==> config.mk <==
export PLATFORM = ihp-sg13g2
export DESIGN_NAME = serial_word_tx_flat
export DESIGN_NICKNAME = d
export VERILOG_FILES = /design/src/rtl/serial_word_tx_if.sv /design/src/rtl/serial_word_tx.sv /design/src/flat_wrapper.sv
export SDC_FILE = /design/constraint.sdc
export NUM_CORES = 1
export LEC_CHECK = 0
export BUFFER_PORTS_ARGS = -buffer_cell sg13g2_buf_2
export CAP_MARGIN = 20
export CORE_UTILIZATION = 25
export DETAILED_ROUTE_END_ITERATION = 6
export HOLD_SLACK_MARGIN = 0.05
export PLACE_DENSITY = 0.4
export SYNTH_ARGS = -nofsm -noshare
export SYNTH_HDL_FRONTEND = slang
export SYNTH_SLANG_ARGS = --single-unit
export TNS_END_PERCENT = 20
==> constraint.sdc <==
create_clock -name clk -period 2.8 [get_ports clk]
set_clock_uncertainty 0.15 [all_clocks]
set_input_delay 0.28 -clock clk [delete_from_list [all_inputs] [get_ports clk]]
set_output_delay 0.28 -clock clk [all_outputs]
set_load 0.01 [all_outputs]
==> src/rtl/serial_word_tx_if.sv <==
// Handshake and serial-side signals of the word transmitter.
// master drives the word and controls; slave is the transmitter itself.
interface serial_word_tx_if #(
  parameter int WIDTH = 4
);
  logic [WIDTH-1:0] d;
  logic             l;
  logic             dir;
  logic             a;
  logic             so;
  logic             se;
  logic             busy;
  logic             done;

  modport master (output d, l, dir, a, input so, se, busy, done);
  modport slave  (input d, l, dir, a, output so, se, busy, done);
endinterface

==> src/rtl/serial_word_tx.sv <==
// Parallel-to-serial word transmitter: shifts a latched word out MSB- or LSB-first,
// one bit per DIV-cycle period, with a shift strobe on the last cycle of each period.
module serial_word_tx #(
  parameter int WIDTH = 4,
  parameter int DIV   = 1
) (
  input  logic           clk,
  input  logic           rst,
  serial_word_tx_if.slave bus
);
  localparam int BCW = $clog2(WIDTH + 1);
  localparam int DCW = (DIV > 1) ? $clog2(DIV) : 1;
  localparam logic [BCW-1:0] BIT_LAST = BCW'(WIDTH - 1);
  localparam logic [DCW-1:0] DIV_LAST = DCW'(DIV - 1);
  localparam logic           SE_EVERY = (DIV == 1);

  localparam logic [1:0] ST_IDLE  = 2'd0;
  localparam logic [1:0] ST_SHIFT = 2'd1;
  localparam logic [1:0] ST_DONE  = 2'd2;

  logic [1:0]       state_reg;
  logic [WIDTH-1:0] shreg_reg;
  logic [WIDTH-1:0] shifted;
  logic [BCW-1:0]   bitcnt_reg;
  logic [DCW-1:0]   divcnt_reg;
  logic             dir_reg;
  logic             so_reg;
  logic             se_reg;
  logic             busy_reg;
  logic             done_reg;
  logic             next_bit;

  // Register moved one place toward the output end; the vacated bit fills with 0.
  genvar gi;
  generate
    for (gi = 0; gi < WIDTH; gi++) begin : g_shift
      if (gi == 0) begin : g_lo
        assign shifted[gi] = dir_reg ? shreg_reg[1] : 1'b0;
      end else if (gi == WIDTH - 1) begin : g_hi
        assign shifted[gi] = dir_reg ? 1'b0 : shreg_reg[gi-1];
      end else begin : g_mid
        assign shifted[gi] = dir_reg ? shreg_reg[gi+1] : shreg_reg[gi-1];
      end
    end
  endgenerate

  assign next_bit = dir_reg ? shifted[0] : shifted[WIDTH-1];

  always_ff @(posedge clk or posedge rst) begin
    if (rst) begin
      state_reg  <= ST_IDLE;
      shreg_reg  <= '0;
      bitcnt_reg <= '0;
      divcnt_reg <= '0;
      dir_reg    <= 1'b0;
      so_reg     <= 1'b0;
      se_reg     <= 1'b0;
      busy_reg   <= 1'b0;
      done_reg   <= 1'b0;
    end else begin
      case (state_reg)
        ST_IDLE: begin
          if (bus.l && !bus.a) begin
            state_reg  <= ST_SHIFT;
            shreg_reg  <= bus.d;
            dir_reg    <= bus.dir;
            bitcnt_reg <= '0;
            divcnt_reg <= '0;
            busy_reg   <= 1'b1;
            so_reg     <= bus.dir ? bus.d[0] : bus.d[WIDTH-1];
            se_reg     <= SE_EVERY;
          end
        end
        ST_SHIFT: begin
          if (bus.a) begin
            state_reg <= ST_IDLE;
            so_reg    <= 1'b0;
            se_reg    <= 1'b0;
            busy_reg  <= 1'b0;
            done_reg  <= 1'b0;
          end else if (se_reg) begin
            // se_reg high means this cycle closes a bit period: the receiver shifts now.
            shreg_reg  <= shifted;
            bitcnt_reg <= bitcnt_reg + BCW'(1);
            divcnt_reg <= '0;
            if (bitcnt_reg == BIT_LAST) begin
              state_reg <= ST_DONE;
              done_reg  <= 1'b1;
              so_reg    <= 1'b0;
              se_reg    <= 1'b0;
            end else begin
              so_reg <= next_bit;
              se_reg <= SE_EVERY;
            end
          end else begin
            divcnt_reg <= divcnt_reg + DCW'(1);
            se_reg     <= ((divcnt_reg + DCW'(1)) == DIV_LAST);
          end
        end
        ST_DONE: begin
          state_reg <= ST_IDLE;
          so_reg    <= 1'b0;
          se_reg    <= 1'b0;
          busy_reg  <= 1'b0;
          done_reg  <= 1'b0;
        end
        default: begin
          state_reg <= ST_IDLE;
          so_reg    <= 1'b0;
          se_reg    <= 1'b0;
          busy_reg  <= 1'b0;
          done_reg  <= 1'b0;
        end
      endcase
    end
  end

  assign bus.so   = so_reg;
  assign bus.se   = se_reg;
  assign bus.busy = busy_reg;
  assign bus.done = done_reg;
endmodule

==> src/flat_wrapper.sv <==
// flat-port wrapper written by rule: the top's interface ports become plain ports
module serial_word_tx_flat 
#(
  parameter int WIDTH = 4,
  parameter int DIV   = 1
)
  (clk, rst, bus_d, bus_l, bus_dir, bus_a, bus_so, bus_se, bus_busy, bus_done);
  serial_word_tx_if #(.WIDTH(WIDTH)) bus_i ();
  input  logic clk;
  input  logic rst;
  input wire logic [$bits(bus_i.d)-1:0] bus_d;
  input wire logic [$bits(bus_i.l)-1:0] bus_l;
  input wire logic [$bits(bus_i.dir)-1:0] bus_dir;
  input wire logic [$bits(bus_i.a)-1:0] bus_a;
  output wire logic [$bits(bus_i.so)-1:0] bus_so;
  output wire logic [$bits(bus_i.se)-1:0] bus_se;
  output wire logic [$bits(bus_i.busy)-1:0] bus_busy;
  output wire logic [$bits(bus_i.done)-1:0] bus_done;
  assign bus_i.d = bus_d;
  assign bus_i.l = bus_l;
  assign bus_i.dir = bus_dir;
  assign bus_i.a = bus_a;
  assign bus_so = bus_i.so;
  assign bus_se = bus_i.se;
  assign bus_busy = bus_i.busy;
  assign bus_done = bus_i.done;
  serial_word_tx #(.WIDTH(WIDTH), .DIV(DIV)) u_core (.clk(clk), .rst(rst), .bus(bus_i));
endmodule
==> out/summary.txt, run 1 <==
PLACEMENT
---------------------------------------------------------------------------------------
HPWL after DPL ...........................................................      1919 um
Routability cong. ........................................................       0.4521
Port bufs ................................................................           12

CLOCK TREE
---------------------------------------------------------------------------------------
Num CTS Buffers ..........................................................            5
Post-cts hold buffer count ...............................................            0
Clock tree from TritonCTS ................................................        built
Clock transition at path regs ............................................      0.04 ns
H-tree lvl count .........................................................            2
Clk root buf ............................................................. sg13g2_buf_4
Number of buffers on the longest clock path ..............................            2
Clock tree sinks .........................................................           15
Post-CTS sizing ..........................................................            0
Clock latency reported for the late side of the worst-skew pair ..........      0.18 ns
Post-CTS setup repair buffer count .......................................            0

TIMING
---------------------------------------------------------------------------------------
Ratio of final minimum period to clock period ............................       47.02%
Setup TNS Final ..........................................................         0 ns
Min Clock Period, post-route .............................................     1.316 ns
Number of max-fanout violations in the final report ......................            0
RSZ-0062 raised after global routing .....................................        false
Final Hold Vio Count .....................................................            0
Peak Freq ................................................................    759.6 MHz
Post-route worst hold slack ..............................................    0.1365 ns
Slew at the pin closest to its max-slew limit ............................    0.2292 ns
Max Slew Vio Count .......................................................            0
Setup Viol. Count Final ..................................................            0
Slew HR ..................................................................       90.86%

WORST SETUP PATH
---------------------------------------------------------------------------------------
Reg-to-Reg End ........................................................... u_core.shreg_reg[1]
Critical path buffer and inverter count ..................................            2
Setup slack of the most critical reg-to-reg path .........................      1.48 ns
Source of the worst register-to-register timing path ..................... u_core.state_reg[0]
Critical path cell sequence .............................................. buf_1, and2_1, o21ai_1, buf_1, mux2_1
FF-to-FF path depth ......................................................            5
Required time of the critical path .......................................      2.72 ns
Endpoint arrival time on the critical path ...............................      1.23 ns
Critical path's slowest cell ............................................. sg13g2_buf_1
Crit path largest cell delay .............................................      0.23 ns
Crit-path leading delay family ........................................... buffers and inverters
Top cell by count, worst path ............................................ sg13g2_buf_1
Highest net fanout along the worst path ..................................            8
Endpoint kind of the worst setup timing path .............................     register
Worst Setup Start Kind ...................................................     register
CP Class .................................................................   reg -> reg

DRT
---------------------------------------------------------------------------------------
Remaining routing DRC violations .........................................            0
Post-DR vias/cell ........................................................        5.915
Wire length reported by the detailed router ..............................      2511 um
Number of violations reported at the end of detailed-routing iteration 0 .           27
Number of nets with antenna violations after detailed routing ............            0
Total iterations of the first detailed-routing run .......................            4
Detail-routed net length per standard cell ...............................     23.69 um
Via count of the routed design ...........................................          627

LOGIC SYNTHESIS
---------------------------------------------------------------------------------------
#FFs+latches synth .......................................................           15
Syn Std Cell Area ........................................................     1424 um2
Synth Net Count ..........................................................           96
Cell with the most instances after synthesis ............................. sg13g2_dfrbpq_1
Cell type with the largest total area after synthesis .................... sg13g2_dfrbpq_1
Synth Warn # .............................................................            1
Syn avg cell area ........................................................    16.37 um2
Number of cells produced by synthesis ....................................           87
Seq/Total Area, Yosys ....................................................       51.60%
Number of distinct library cells after synthesis .........................           16
Synth cell count leaders ................................................. 15 x sg13g2_dfrbpq_1, 14 x sg13g2_o21ai_1, 12 x sg13g2_nand2_1
Fraction of synthesized cell area taken by the top area cell type ........       51.60%
Main area contributors after synthesis ................................... sg13g2_dfrbpq_1 52%, sg13g2_mux2_1 8.9%, sg13g2_o21ai_1 8.9%, sg13g2_nand2_1 6.1%, sg13g2_nor2b_1 5.7%
Most frequently used flop master after synthesis ......................... sg13g2_dfrbpq_1

FLOORPLAN
---------------------------------------------------------------------------------------
Effective utilization at floorplan .......................................       26.48%
Full die area ............................................................    12210 um2
Number of placement rows .................................................           19
Width of the chip ........................................................     110.5 um
Ports ....................................................................           13
Overall die height .......................................................     110.5 um
Tapcells inserted ........................................................            0
Area of the core .........................................................     5378 um2

MIN PATH
---------------------------------------------------------------------------------------
Start point of the worst min-delay path .................................. u_core.shreg_reg[0]
Worst Hold End ........................................................... u_core.shreg_reg[0]
Class of the tightest hold or removal check ..............................   reg -> reg
Hold Crit Depth ..........................................................            2

FINISH
---------------------------------------------------------------------------------------
Antenna diodes ...........................................................            0
Largest register FFs .....................................................            4
Number of inserted filler cells in the final layout ......................          382
Syn-to-layout area delta .................................................       12.87%
Net count reported at finish .............................................          116
Area used by sequential logic in the layout ..............................    734.8 um2
Fraction of final layout cells sized beyond drive strength 1 .............       16.98%
Area of combinational cells with multiple inputs .........................    640.5 um2
End-of-flow core utilization .............................................       29.89%

GLOBAL ROUTE
---------------------------------------------------------------------------------------
Global-route wire length before repair ...................................      4010 um
Residual overflow from global routing ....................................            0
GRT Util Overall .........................................................       3.249%
Largest net degree at the start of global routing ........................            9
Number of antenna violations at the first check in global routing ........            0
Number of global-route vias before repair ................................          662

POWER
---------------------------------------------------------------------------------------
Clock network fraction of design power ...................................        14.3%
Power spent charging and discharging nets ................................     218.5 uW
Portion of total power attributed to sequential cells ....................        57.4%
Lkg Pwr ..................................................................     238.1 nW
Power density cells ...................................................... 513.5 nW/um2
Cell-internal power ......................................................     606.9 uW
Combinational cell fraction of total power ...............................        28.3%
Power Total ..............................................................     825.6 uW
Max IR drop VDD ..........................................................   0.002585 V
Sw frac ..................................................................       26.46%

JOB
---------------------------------------------------------------------------------------
Max-Cap Viols ............................................................            0

STATUS
---------------------------------------------------------------------------------------
Run status ...............................................................    completed

-- power groups by stage --
stage | Combinational (mW) | Clock, mW | Sequential, mW
floorplan | 0.181 | 0 | 0.466
CTS | 0.238 | 0.123 | 0.475
detailed placement | 0.235 | 0 | 0.479
finish | 0.234 | 0.118 | 0.474
global route | 0.261 | 0.134 | 0.485
global placement | 0.236 | 0 | 0.479
-- per-stage QoR --
stage | instances | worst slack (ns) | instance area [um2]
finish | 106 | 1.484 | 1608
global route | 106 | 1.406 | 1608
CTS | 106 | 1.484 | 1608
detailed placement | 100 | 1.495 | 1530
global placement | 100 | 1.494 | 1530
floorplan | 87 | 1.772 | 1424
-- how the worst max path moves through the flow --
stage | startpoint | end | cells past startpoint
floorplan | bus_a | u_core.bus.so | 4
detailed placement | u_core.state_reg[0] | u_core.shreg_reg[1] | 5
global route | u_core.state_reg[0] | u_core.shreg_reg[3] | 5
finish | u_core.state_reg[0] | u_core.shreg_reg[1] | 5
global placement | u_core.state_reg[0] | u_core.shreg_reg[2] | 5
CTS | u_core.state_reg[0] | u_core.shreg_reg[1] | 5
-- layout make-up --
type | count | share of cell area, %
clock inverter | 1 | 0.3386
timing repair buffer | 16 | 8.578
sequential | 15 | 45.71
multi-input combinational | 66 | 39.84
inverter | 3 | 1.016
clock buffer | 5 | 4.515
-- tightest hold or removal path, delay by kind of cell (launching register included) --
kind	cells	cell delay (ns)
AO/OA/AOI/OAI	1	0.04
flip-flops	1	0.18
AND/OR/NAND/NOR	1	0.03
-- placed cells by master, fill, tap and decap left out --
| cell | n |
|---|---|
| sg13g2_mux2_1 | 7 |
| sg13g2_nand3b_1 | 1 |
| sg13g2_buf_2 | 12 |
| sg13g2_nor2_2 | 1 |
| sg13g2_dfrbpq_1 | 15 |
| sg13g2_nand2b_1 | 4 |
| sg13g2_inv_1 | 4 |
| sg13g2_nor2b_1 | 9 |
| sg13g2_buf_4 | 5 |
| sg13g2_and2_1 | 2 |
| sg13g2_nand2_1 | 12 |
| sg13g2_a21oi_1 | 8 |
| sg13g2_nand3_1 | 1 |
| sg13g2_nor2_1 | 5 |
| sg13g2_a22oi_1 | 2 |
| sg13g2_o21ai_1 | 14 |
| sg13g2_buf_1 | 4 |
-- metal layers --
layer,wire (um),GRT usage [%],vias up
Metal5,0,0,-
Metal4,3,0,0
Metal3,1121,5.451,4
Metal2,1385,7.838,275
Metal1,-,-,348
-- logic make-up after synthesis --
logic type	Yosys count	share of synthesized area (%)
flip-flops	15	51.60
buffers and inverters	6	3.440
multiplexers	7	8.918
AND/OR/NAND/NOR	35	20.51
AO/OA/AOI/OAI	24	15.54
(Power assumes the default switching activity.)
==> inputs of run 2 (changes only) <==
- clock period: 2.8 -> 1.3 ns (I/O delays scaled with it)
==> run 2 against run 1 <==
Effect of this change:
- sequential power is 120% higher
- sequential share of layout area is 1.3 points lower
- design area is 2.9% higher
- count of clock-buffer cells in the layout stayed put
==> out/summary.txt, run 2 (synthesized netlist as in run 1, its figures left out) <==
STATUS
---------------------------------------------------------------------------------------
Run status ...............................................................    completed

FINISH
---------------------------------------------------------------------------------------
Largest register FFs .....................................................            4
Area of combinational cells with multiple inputs .........................    640.5 um2
Leading cell type in the layout, fill and taps excluded .................. sg13g2_dfrbpq_1
Most frequent cells in the layout ........................................ 15 x sg13g2_dfrbpq_1, 14 x sg13g2_o21ai_1, 12 x sg13g2_nand2_1, 12 x sg13g2_buf_2, 9 x sg13g2_nor2b_1
Fraction of final layout cells sized beyond drive strength 1 .............       17.43%
Net count reported at finish .............................................          119
Number of inserted filler cells in the final layout ......................          367
Syn-to-layout area delta .................................................       16.18%
Antenna diodes ...........................................................            0
Area used by sequential logic in the layout ..............................    734.8 um2

FLOORPLAN
---------------------------------------------------------------------------------------
Effective utilization at floorplan .......................................       26.48%
Overall die height .......................................................     110.5 um
Number of placement rows .................................................           19
Area of the core .........................................................     5378 um2
Tapcells inserted ........................................................            0
Width of the chip ........................................................     110.5 um
Full die area ............................................................    12210 um2
Ports ....................................................................           13

DRT
---------------------------------------------------------------------------------------
Remaining routing DRC violations .........................................            0
Routed length on Metal3 ..................................................       974 um
Total iterations of the first detailed-routing run .......................            4
Metal4 Wirelength ........................................................         7 um
Metal2 Wirelength ........................................................      1432 um
Via count of the routed design ...........................................          621
Top layer used by detailed routing .......................................       Metal4
Number of violations reported at the end of detailed-routing iteration 0 .           22
Post-DR vias/cell ........................................................        5.697
Detail-routed net length per standard cell ...............................     22.15 um
Number of nets with antenna violations after detailed routing ............            0
Wire length reported by the detailed router ..............................      2414 um

CLOCK TREE
---------------------------------------------------------------------------------------
Clock transition at path regs ............................................      0.03 ns
Post-CTS setup repair buffer count .......................................            0
Number of buffers on the longest clock path ..............................            2
H-tree lvl count .........................................................            2
Clock tree sinks .........................................................           15
Clock latency reported for the late side of the worst-skew pair ..........      0.18 ns
Clock tree from TritonCTS ................................................        built
Clk root buf ............................................................. sg13g2_buf_4
Num CTS Buffers ..........................................................            5

WORST SETUP PATH
---------------------------------------------------------------------------------------
Critical path's slowest cell ............................................. sg13g2_dfrbpq_1
FF-to-FF path depth ......................................................            4
Highest net fanout along the worst path ..................................            7
Critical path cell sequence .............................................. nor2_2, nand3_1, o21ai_1, mux2_1
Endpoint kind of the worst setup timing path .............................     register
Crit-path leading delay family ........................................... simple AND/OR/NAND/NOR gates
Critical path buffer and inverter count ..................................            0
Worst Setup Start Kind ...................................................     register
Setup slack of the most critical reg-to-reg path .........................      0.13 ns
Reg-to-Reg End ........................................................... u_core.bus.so
Required time of the critical path .......................................      1.21 ns
Crit path largest cell delay .............................................      0.24 ns
Source of the worst register-to-register timing path ..................... u_core.state_reg[1]
CP Class .................................................................   reg -> reg
Endpoint arrival time on the critical path ...............................      1.08 ns

TIMING
---------------------------------------------------------------------------------------
Slew HR ..................................................................       91.21%
Peak Freq ................................................................    858.1 MHz
Min Clock Period, post-route .............................................     1.165 ns
Setup TNS Final ..........................................................         0 ns
Ratio of final minimum period to clock period ............................       89.65%
RSZ-0062 raised after global routing .....................................        false
Max Slew Vio Count .......................................................            0
Setup Viol. Count Final ..................................................            0
Slew at the pin closest to its max-slew limit ............................    0.2205 ns
Final Hold Vio Count .....................................................            0
Number of max-fanout violations in the final report ......................            0

POWER
---------------------------------------------------------------------------------------
Cell-internal power ......................................................     1.314 mW
Lkg Pwr ..................................................................     238.8 nW
Power Total ..............................................................     1.776 mW
Power spent charging and discharging nets ................................     461.4 uW
Combinational cell fraction of total power ...............................        28.2%
Max IR drop VDD ..........................................................   0.006616 V
Portion of total power attributed to sequential cells ....................        57.8%
Sw frac ..................................................................       25.98%
Clock network fraction of design power ...................................        14.0%
Power density cells ......................................................  1073 nW/um2

MIN PATH
---------------------------------------------------------------------------------------
Class of the tightest hold or removal check ..............................    in -> reg
Start point of the worst min-delay path ..................................        bus_l
Worst Hold End ........................................................... u_core.divcnt_reg
Hold Crit Depth ..........................................................            4

GLOBAL ROUTE
---------------------------------------------------------------------------------------
Residual overflow from global routing ....................................            0
GRT Util Overall .........................................................       2.995%
Global-route wire length before repair ...................................      3708 um
Largest net degree at the start of global routing ........................            9
Number of antenna violations at the first check in global routing ........            0
Number of global-route vias before repair ................................          633

PLACEMENT
---------------------------------------------------------------------------------------
Port bufs ................................................................           12
Routability cong. ........................................................       0.4522
HPWL after DPL ...........................................................      1919 um

JOB
---------------------------------------------------------------------------------------
Max-Cap Viols ............................................................            0

run 2: metrics by stage:
step / util, % / area [um2] / hold WS [ns] / cells / setup slack, ns
floorplan: - / 1424 / 0.1105 / 87 / 0.3168
global placement: 28.71 / 1544 / 0.1449 / 101 / 0.1344
detailed placement: 28.71 / 1544 / 0.1331 / 101 / 0.1606
CTS: 30.77 / 1655 / 0.05455 / 109 / 0.1441
global route: 30.77 / 1655 / 0.05977 / 109 / 0.04494
finish: 30.77 / 1655 / 0.05117 / 109 / 0.1346
run 2: worst max path at each step:
stage | slack (ns) | startpoint | to | cells after the start
CTS | 0.14 | u_core.state_reg[1] | u_core.bus.so | 4
global placement | 0.13 | u_core.state_reg[1] | u_core.bus.so | 4
floorplan | 0.32 | u_core.state_reg[1] | u_core.bus.so | 4
detailed placement | 0.16 | u_core.state_reg[1] | u_core.bus.so | 4
finish | 0.13 | u_core.state_reg[1] | u_core.bus.so | 4
global route | 0.04 | u_core.state_reg[1] | u_core.bus.so | 4
run 2: timing repair:
| action | in CTS | in global routing |
|---|---|---|
| hold endpoints to repair | 2 | 0 |
| hold buffers | 2 | 0 |
| resized for setup | 0 | 0 |
run 2: per-layer routing:
metal	track usage (%)	up-vias
Metal5	0	-
Metal4	0	0
Metal3	4.567	6
Metal1	-	349
Metal2	7.838	266
run 2: area by class of cell:
cell class / count / share of cell area, %
Sequential cell: 15 / 44.41
Inverter: 3 / 0.9868
Timing Repair Buffer: 19 / 11.18
Clock buffer: 5 / 4.386
Clock inverter: 1 / 0.3289
Multi-Input combinational cell: 66 / 38.71
run 2: power groups by stage:
stage                     logic (mW)  clock network, mW  registers, mW
final                          0.501              0.248           1.03
after global routing           0.560              0.274           1.05
after CTS                      0.510              0.256           1.03
after detailed placement       0.503                  0           1.03
after global placement         0.506                  0           1.04
after floorplan                0.391                  0           1.00
run 2: worst register-to-register path, stage by stage, from the launching register on:
cell             delay [ns]
sg13g2_dfrbpq_1        0.24
sg13g2_nor2_2          0.16
sg13g2_nand3_1         0.24
sg13g2_o21ai_1         0.15
sg13g2_mux2_1          0.11
==> inputs of run 3 (changes only) <==
--- a/config.mk
+++ b/config.mk
@@ -11,5 +11,6 @@
 export DETAILED_ROUTE_END_ITERATION = 6
 export HOLD_SLACK_MARGIN = 0.05
-export PLACE_DENSITY = 0.4
+export PLACE_DENSITY = 0.42
+export RECOVER_POWER = 100
 export SYNTH_ARGS = -nofsm -noshare
 export SYNTH_HDL_FRONTEND = slang
==> constraint.sdc (replaced) <==
create_clock -name clk -period 0.94 [get_ports clk]
set_clock_uncertainty 0.15 [all_clocks]
set_input_delay 0.094 -clock clk [delete_from_list [all_inputs] [get_ports clk]]
set_output_delay 0.094 -clock clk [all_outputs]
set_load 0.05 [all_outputs]
==> run 3 against run 2 <==
Effect of this change:
- the flow now finishes with violations (setup timing)
- combinational power grew 110%
- sequential share of layout area shrank 5.8 points
- sequential cell count is the same
- hold slack improved by 0.031 ns
- clock power up 62%
- final cell count increased by 22%
- critical path type unchanged
- critical endpoint is now u_core.shreg_reg[3]
- highest routed layer unchanged
==> out/summary.txt, run 3 (synthesized netlist as in run 1, its figures left out) <==
POWER
---------------------------------------------------------------------------------------
Power density cells ......................................................  1477 nW/um2
Max IR drop VDD ..........................................................   0.008260 V
Power Total ..............................................................     2.832 mW
Combinational cell fraction of total power ...............................        36.9%
Portion of total power attributed to sequential cells ....................        49.0%
Sw frac ..................................................................       29.72%
Clock network fraction of design power ...................................        14.2%
Lkg Pwr ..................................................................     223.5 nW
Power spent charging and discharging nets ................................     841.6 uW
Cell-internal power ......................................................     1.990 mW

CLOCK TREE
---------------------------------------------------------------------------------------
Clock transition at path regs ............................................      0.04 ns
Num CTS Buffers ..........................................................            5
Clk root buf ............................................................. sg13g2_buf_4
Clock tree from TritonCTS ................................................        built
Number of buffers on the longest clock path ..............................            2
Clock latency reported for the late side of the worst-skew pair ..........      0.19 ns
Clock tree sinks .........................................................           15
H-tree lvl count .........................................................            2

GLOBAL ROUTE
---------------------------------------------------------------------------------------
Largest net degree at the start of global routing ........................            9
Global-route wire length before repair ...................................      4593 um
Residual overflow from global routing ....................................            0
GRT Util Overall .........................................................       3.606%
Number of antenna violations at the first check in global routing ........            0
Number of global-route vias before repair ................................          778

WORST SETUP PATH
---------------------------------------------------------------------------------------
Critical path cell sequence .............................................. and2_1, o21ai_1, buf_4, mux2_1
First element of the critical path ....................................... u_core.state_reg[0]
Setup slack of the most critical reg-to-reg path .........................     -0.03 ns
Crit path largest cell delay .............................................      0.20 ns
Required time of the critical path .......................................      0.87 ns
Endpoint kind of the worst setup timing path .............................     register
Critical path's slowest cell ............................................. sg13g2_dfrbpq_2
Highest net fanout along the worst path ..................................            8
FF-to-FF path depth ......................................................            4
Worst Setup Start Kind ...................................................     register
Reg-to-Reg End ........................................................... u_core.shreg_reg[3]
CP Class .................................................................   reg -> reg
Source of the worst register-to-register timing path ..................... u_core.state_reg[0]
Endpoint arrival time on the critical path ...............................      0.90 ns

TIMING
---------------------------------------------------------------------------------------
Max Slew Vio Count .......................................................            0
Setup TNS Final ..........................................................  -0.09251 ns
RSZ-0062 raised after global routing .....................................         true
Final critical-path setup slack ..........................................  -0.03172 ns
Setup Viol. Count Final ..................................................            3
Slew HR ..................................................................       91.29%
Ratio of final minimum period to clock period ............................       103.4%
Peak Freq ................................................................     1029 MHz
Final Hold Vio Count .....................................................            0
Number of max-fanout violations in the final report ......................            0
Post-route worst hold slack ..............................................   0.08193 ns
Slew at the pin closest to its max-slew limit ............................    0.2183 ns
Min Clock Period, post-route .............................................    0.9717 ns

PLACEMENT
---------------------------------------------------------------------------------------
HPWL after DPL ...........................................................      2035 um
Total placed cells including tap cells ...................................          118
Routability cong. ........................................................       0.4355
Port bufs ................................................................           12

FLOORPLAN
---------------------------------------------------------------------------------------
Effective utilization at floorplan .......................................       26.48%
Area of the core .........................................................     5378 um2
Tapcells inserted ........................................................            0
Number of placement rows .................................................           19
Overall die height .......................................................     110.5 um
Full die area ............................................................    12210 um2
Ports ....................................................................           13
Width of the chip ........................................................     110.5 um

FINISH
---------------------------------------------------------------------------------------
Leading cell type in the layout, fill and taps excluded .................. sg13g2_buf_1
Antenna diodes ...........................................................            0
End-of-flow core utilization .............................................       35.66%
Net count reported at finish .............................................          141
Number of inserted filler cells in the final layout ......................          364
Most frequent cells in the layout ........................................ 23 x sg13g2_buf_1, 14 x sg13g2_o21ai_1, 12 x sg13g2_nand2_1, 12 x sg13g2_dfrbpq_1, 11 x sg13g2_buf_2
Syn-to-layout area delta .................................................       34.65%
Largest register FFs .....................................................            4
Fraction of final layout cells sized beyond drive strength 1 .............       21.80%
Finished Layout Cells ....................................................          133

DRT
---------------------------------------------------------------------------------------
Via count of the routed design ...........................................          710
Number of nets with antenna violations after detailed routing ............            0
Total iterations of the first detailed-routing run .......................            3
Wire length reported by the detailed router ..............................      2752 um
Number of violations reported at the end of detailed-routing iteration 0 .           24
Detail-routed net length per standard cell ...............................     20.69 um
Post-DR vias/cell ........................................................        5.338
Remaining routing DRC violations .........................................            0

MIN PATH
---------------------------------------------------------------------------------------
Start point of the worst min-delay path ..................................        bus_a
Worst Hold End ........................................................... u_core.bus.done
Hold Crit Depth ..........................................................            4
Class of the tightest hold or removal check ..............................    in -> reg

JOB
---------------------------------------------------------------------------------------
Max-Cap Viols ............................................................            0

STATUS
---------------------------------------------------------------------------------------
Run status ............................................................... finished, violations left
Failing checks ........................................................... setup timing

[run 3: power by group through the flow]
stage	Sequential [mW]	Combinational (mW)	Clock, mW
detailed placement	1.40	0.962	0
CTS	1.39	1.00	0.408
global route	1.42	1.17	0.451
finish	1.39	1.04	0.401
floorplan	1.51	0.540	0
global placement	1.39	0.969	0
[run 3: metrics by stage]
step	area (um2)	setup slack, ns
finish	1918	-0.03172
global route	1918	-0.08042
CTS	1883	-0.03293
detailed placement	1680	-0.03394
global placement	1680	-0.03408
floorplan	1426	-0.06694
[run 3: layout make-up]
type / instances / area [um2] / share of cell area, %
clock inverter: 1 / 5.443 / 0.2838
sequential: 15 / 740.3 / 38.60
clock buffer: 7 / 87.09 / 4.541
timing repair buffer: 41 / 402.8 / 21.00
inverter: 3 / 16.33 / 0.8515
multi-input combinational: 66 / 665.9 / 34.72
[run 3: worst max-delay path by stage]
stage | slack (ns) | cells after the start | endpoint
CTS | -0.03 | 4 | u_core.shreg_reg[3]
global placement | -0.03 | 5 | u_core.bitcnt_reg[2]
finish | -0.03 | 4 | u_core.shreg_reg[3]
detailed placement | -0.03 | 4 | u_core.shreg_reg[3]
global route | -0.08 | 4 | u_core.bus.so
floorplan | -0.07 | 4 | u_core.shreg_reg[1]
[run 3: critical path: cells and delay by family, from the launching register on]
family	cells	cell delay (ns)
AOI/OAI and AO/OA	1	0.11
buffers and inverters	1	0.15
DFF	1	0.20
muxes	1	0.16
and+or+nand+nor	1	0.08
[run 3: per-layer routing]
layer   vias up  share of wire, %  routed length (um)  track usage [%]
Metal1      395                 -                   -                -
Metal2      309                59                1626            9.660
Metal3        6                41                1115            5.333
Metal4        0              0.36                  10                0
Metal5        -                 0                   0                0
[run 3: timing repair]
| action | in CTS | in global routing |
|---|---|---|
| hold buffers | 6 | 0 |
| gates resized for setup | 3 | 10 |
| endpoints found under the hold margin | 6 | 0 |
| setup endpoints to repair | 10 | 14 |
| setup buffers | 1 | 1 |
| pin swaps | 3 | 9 |
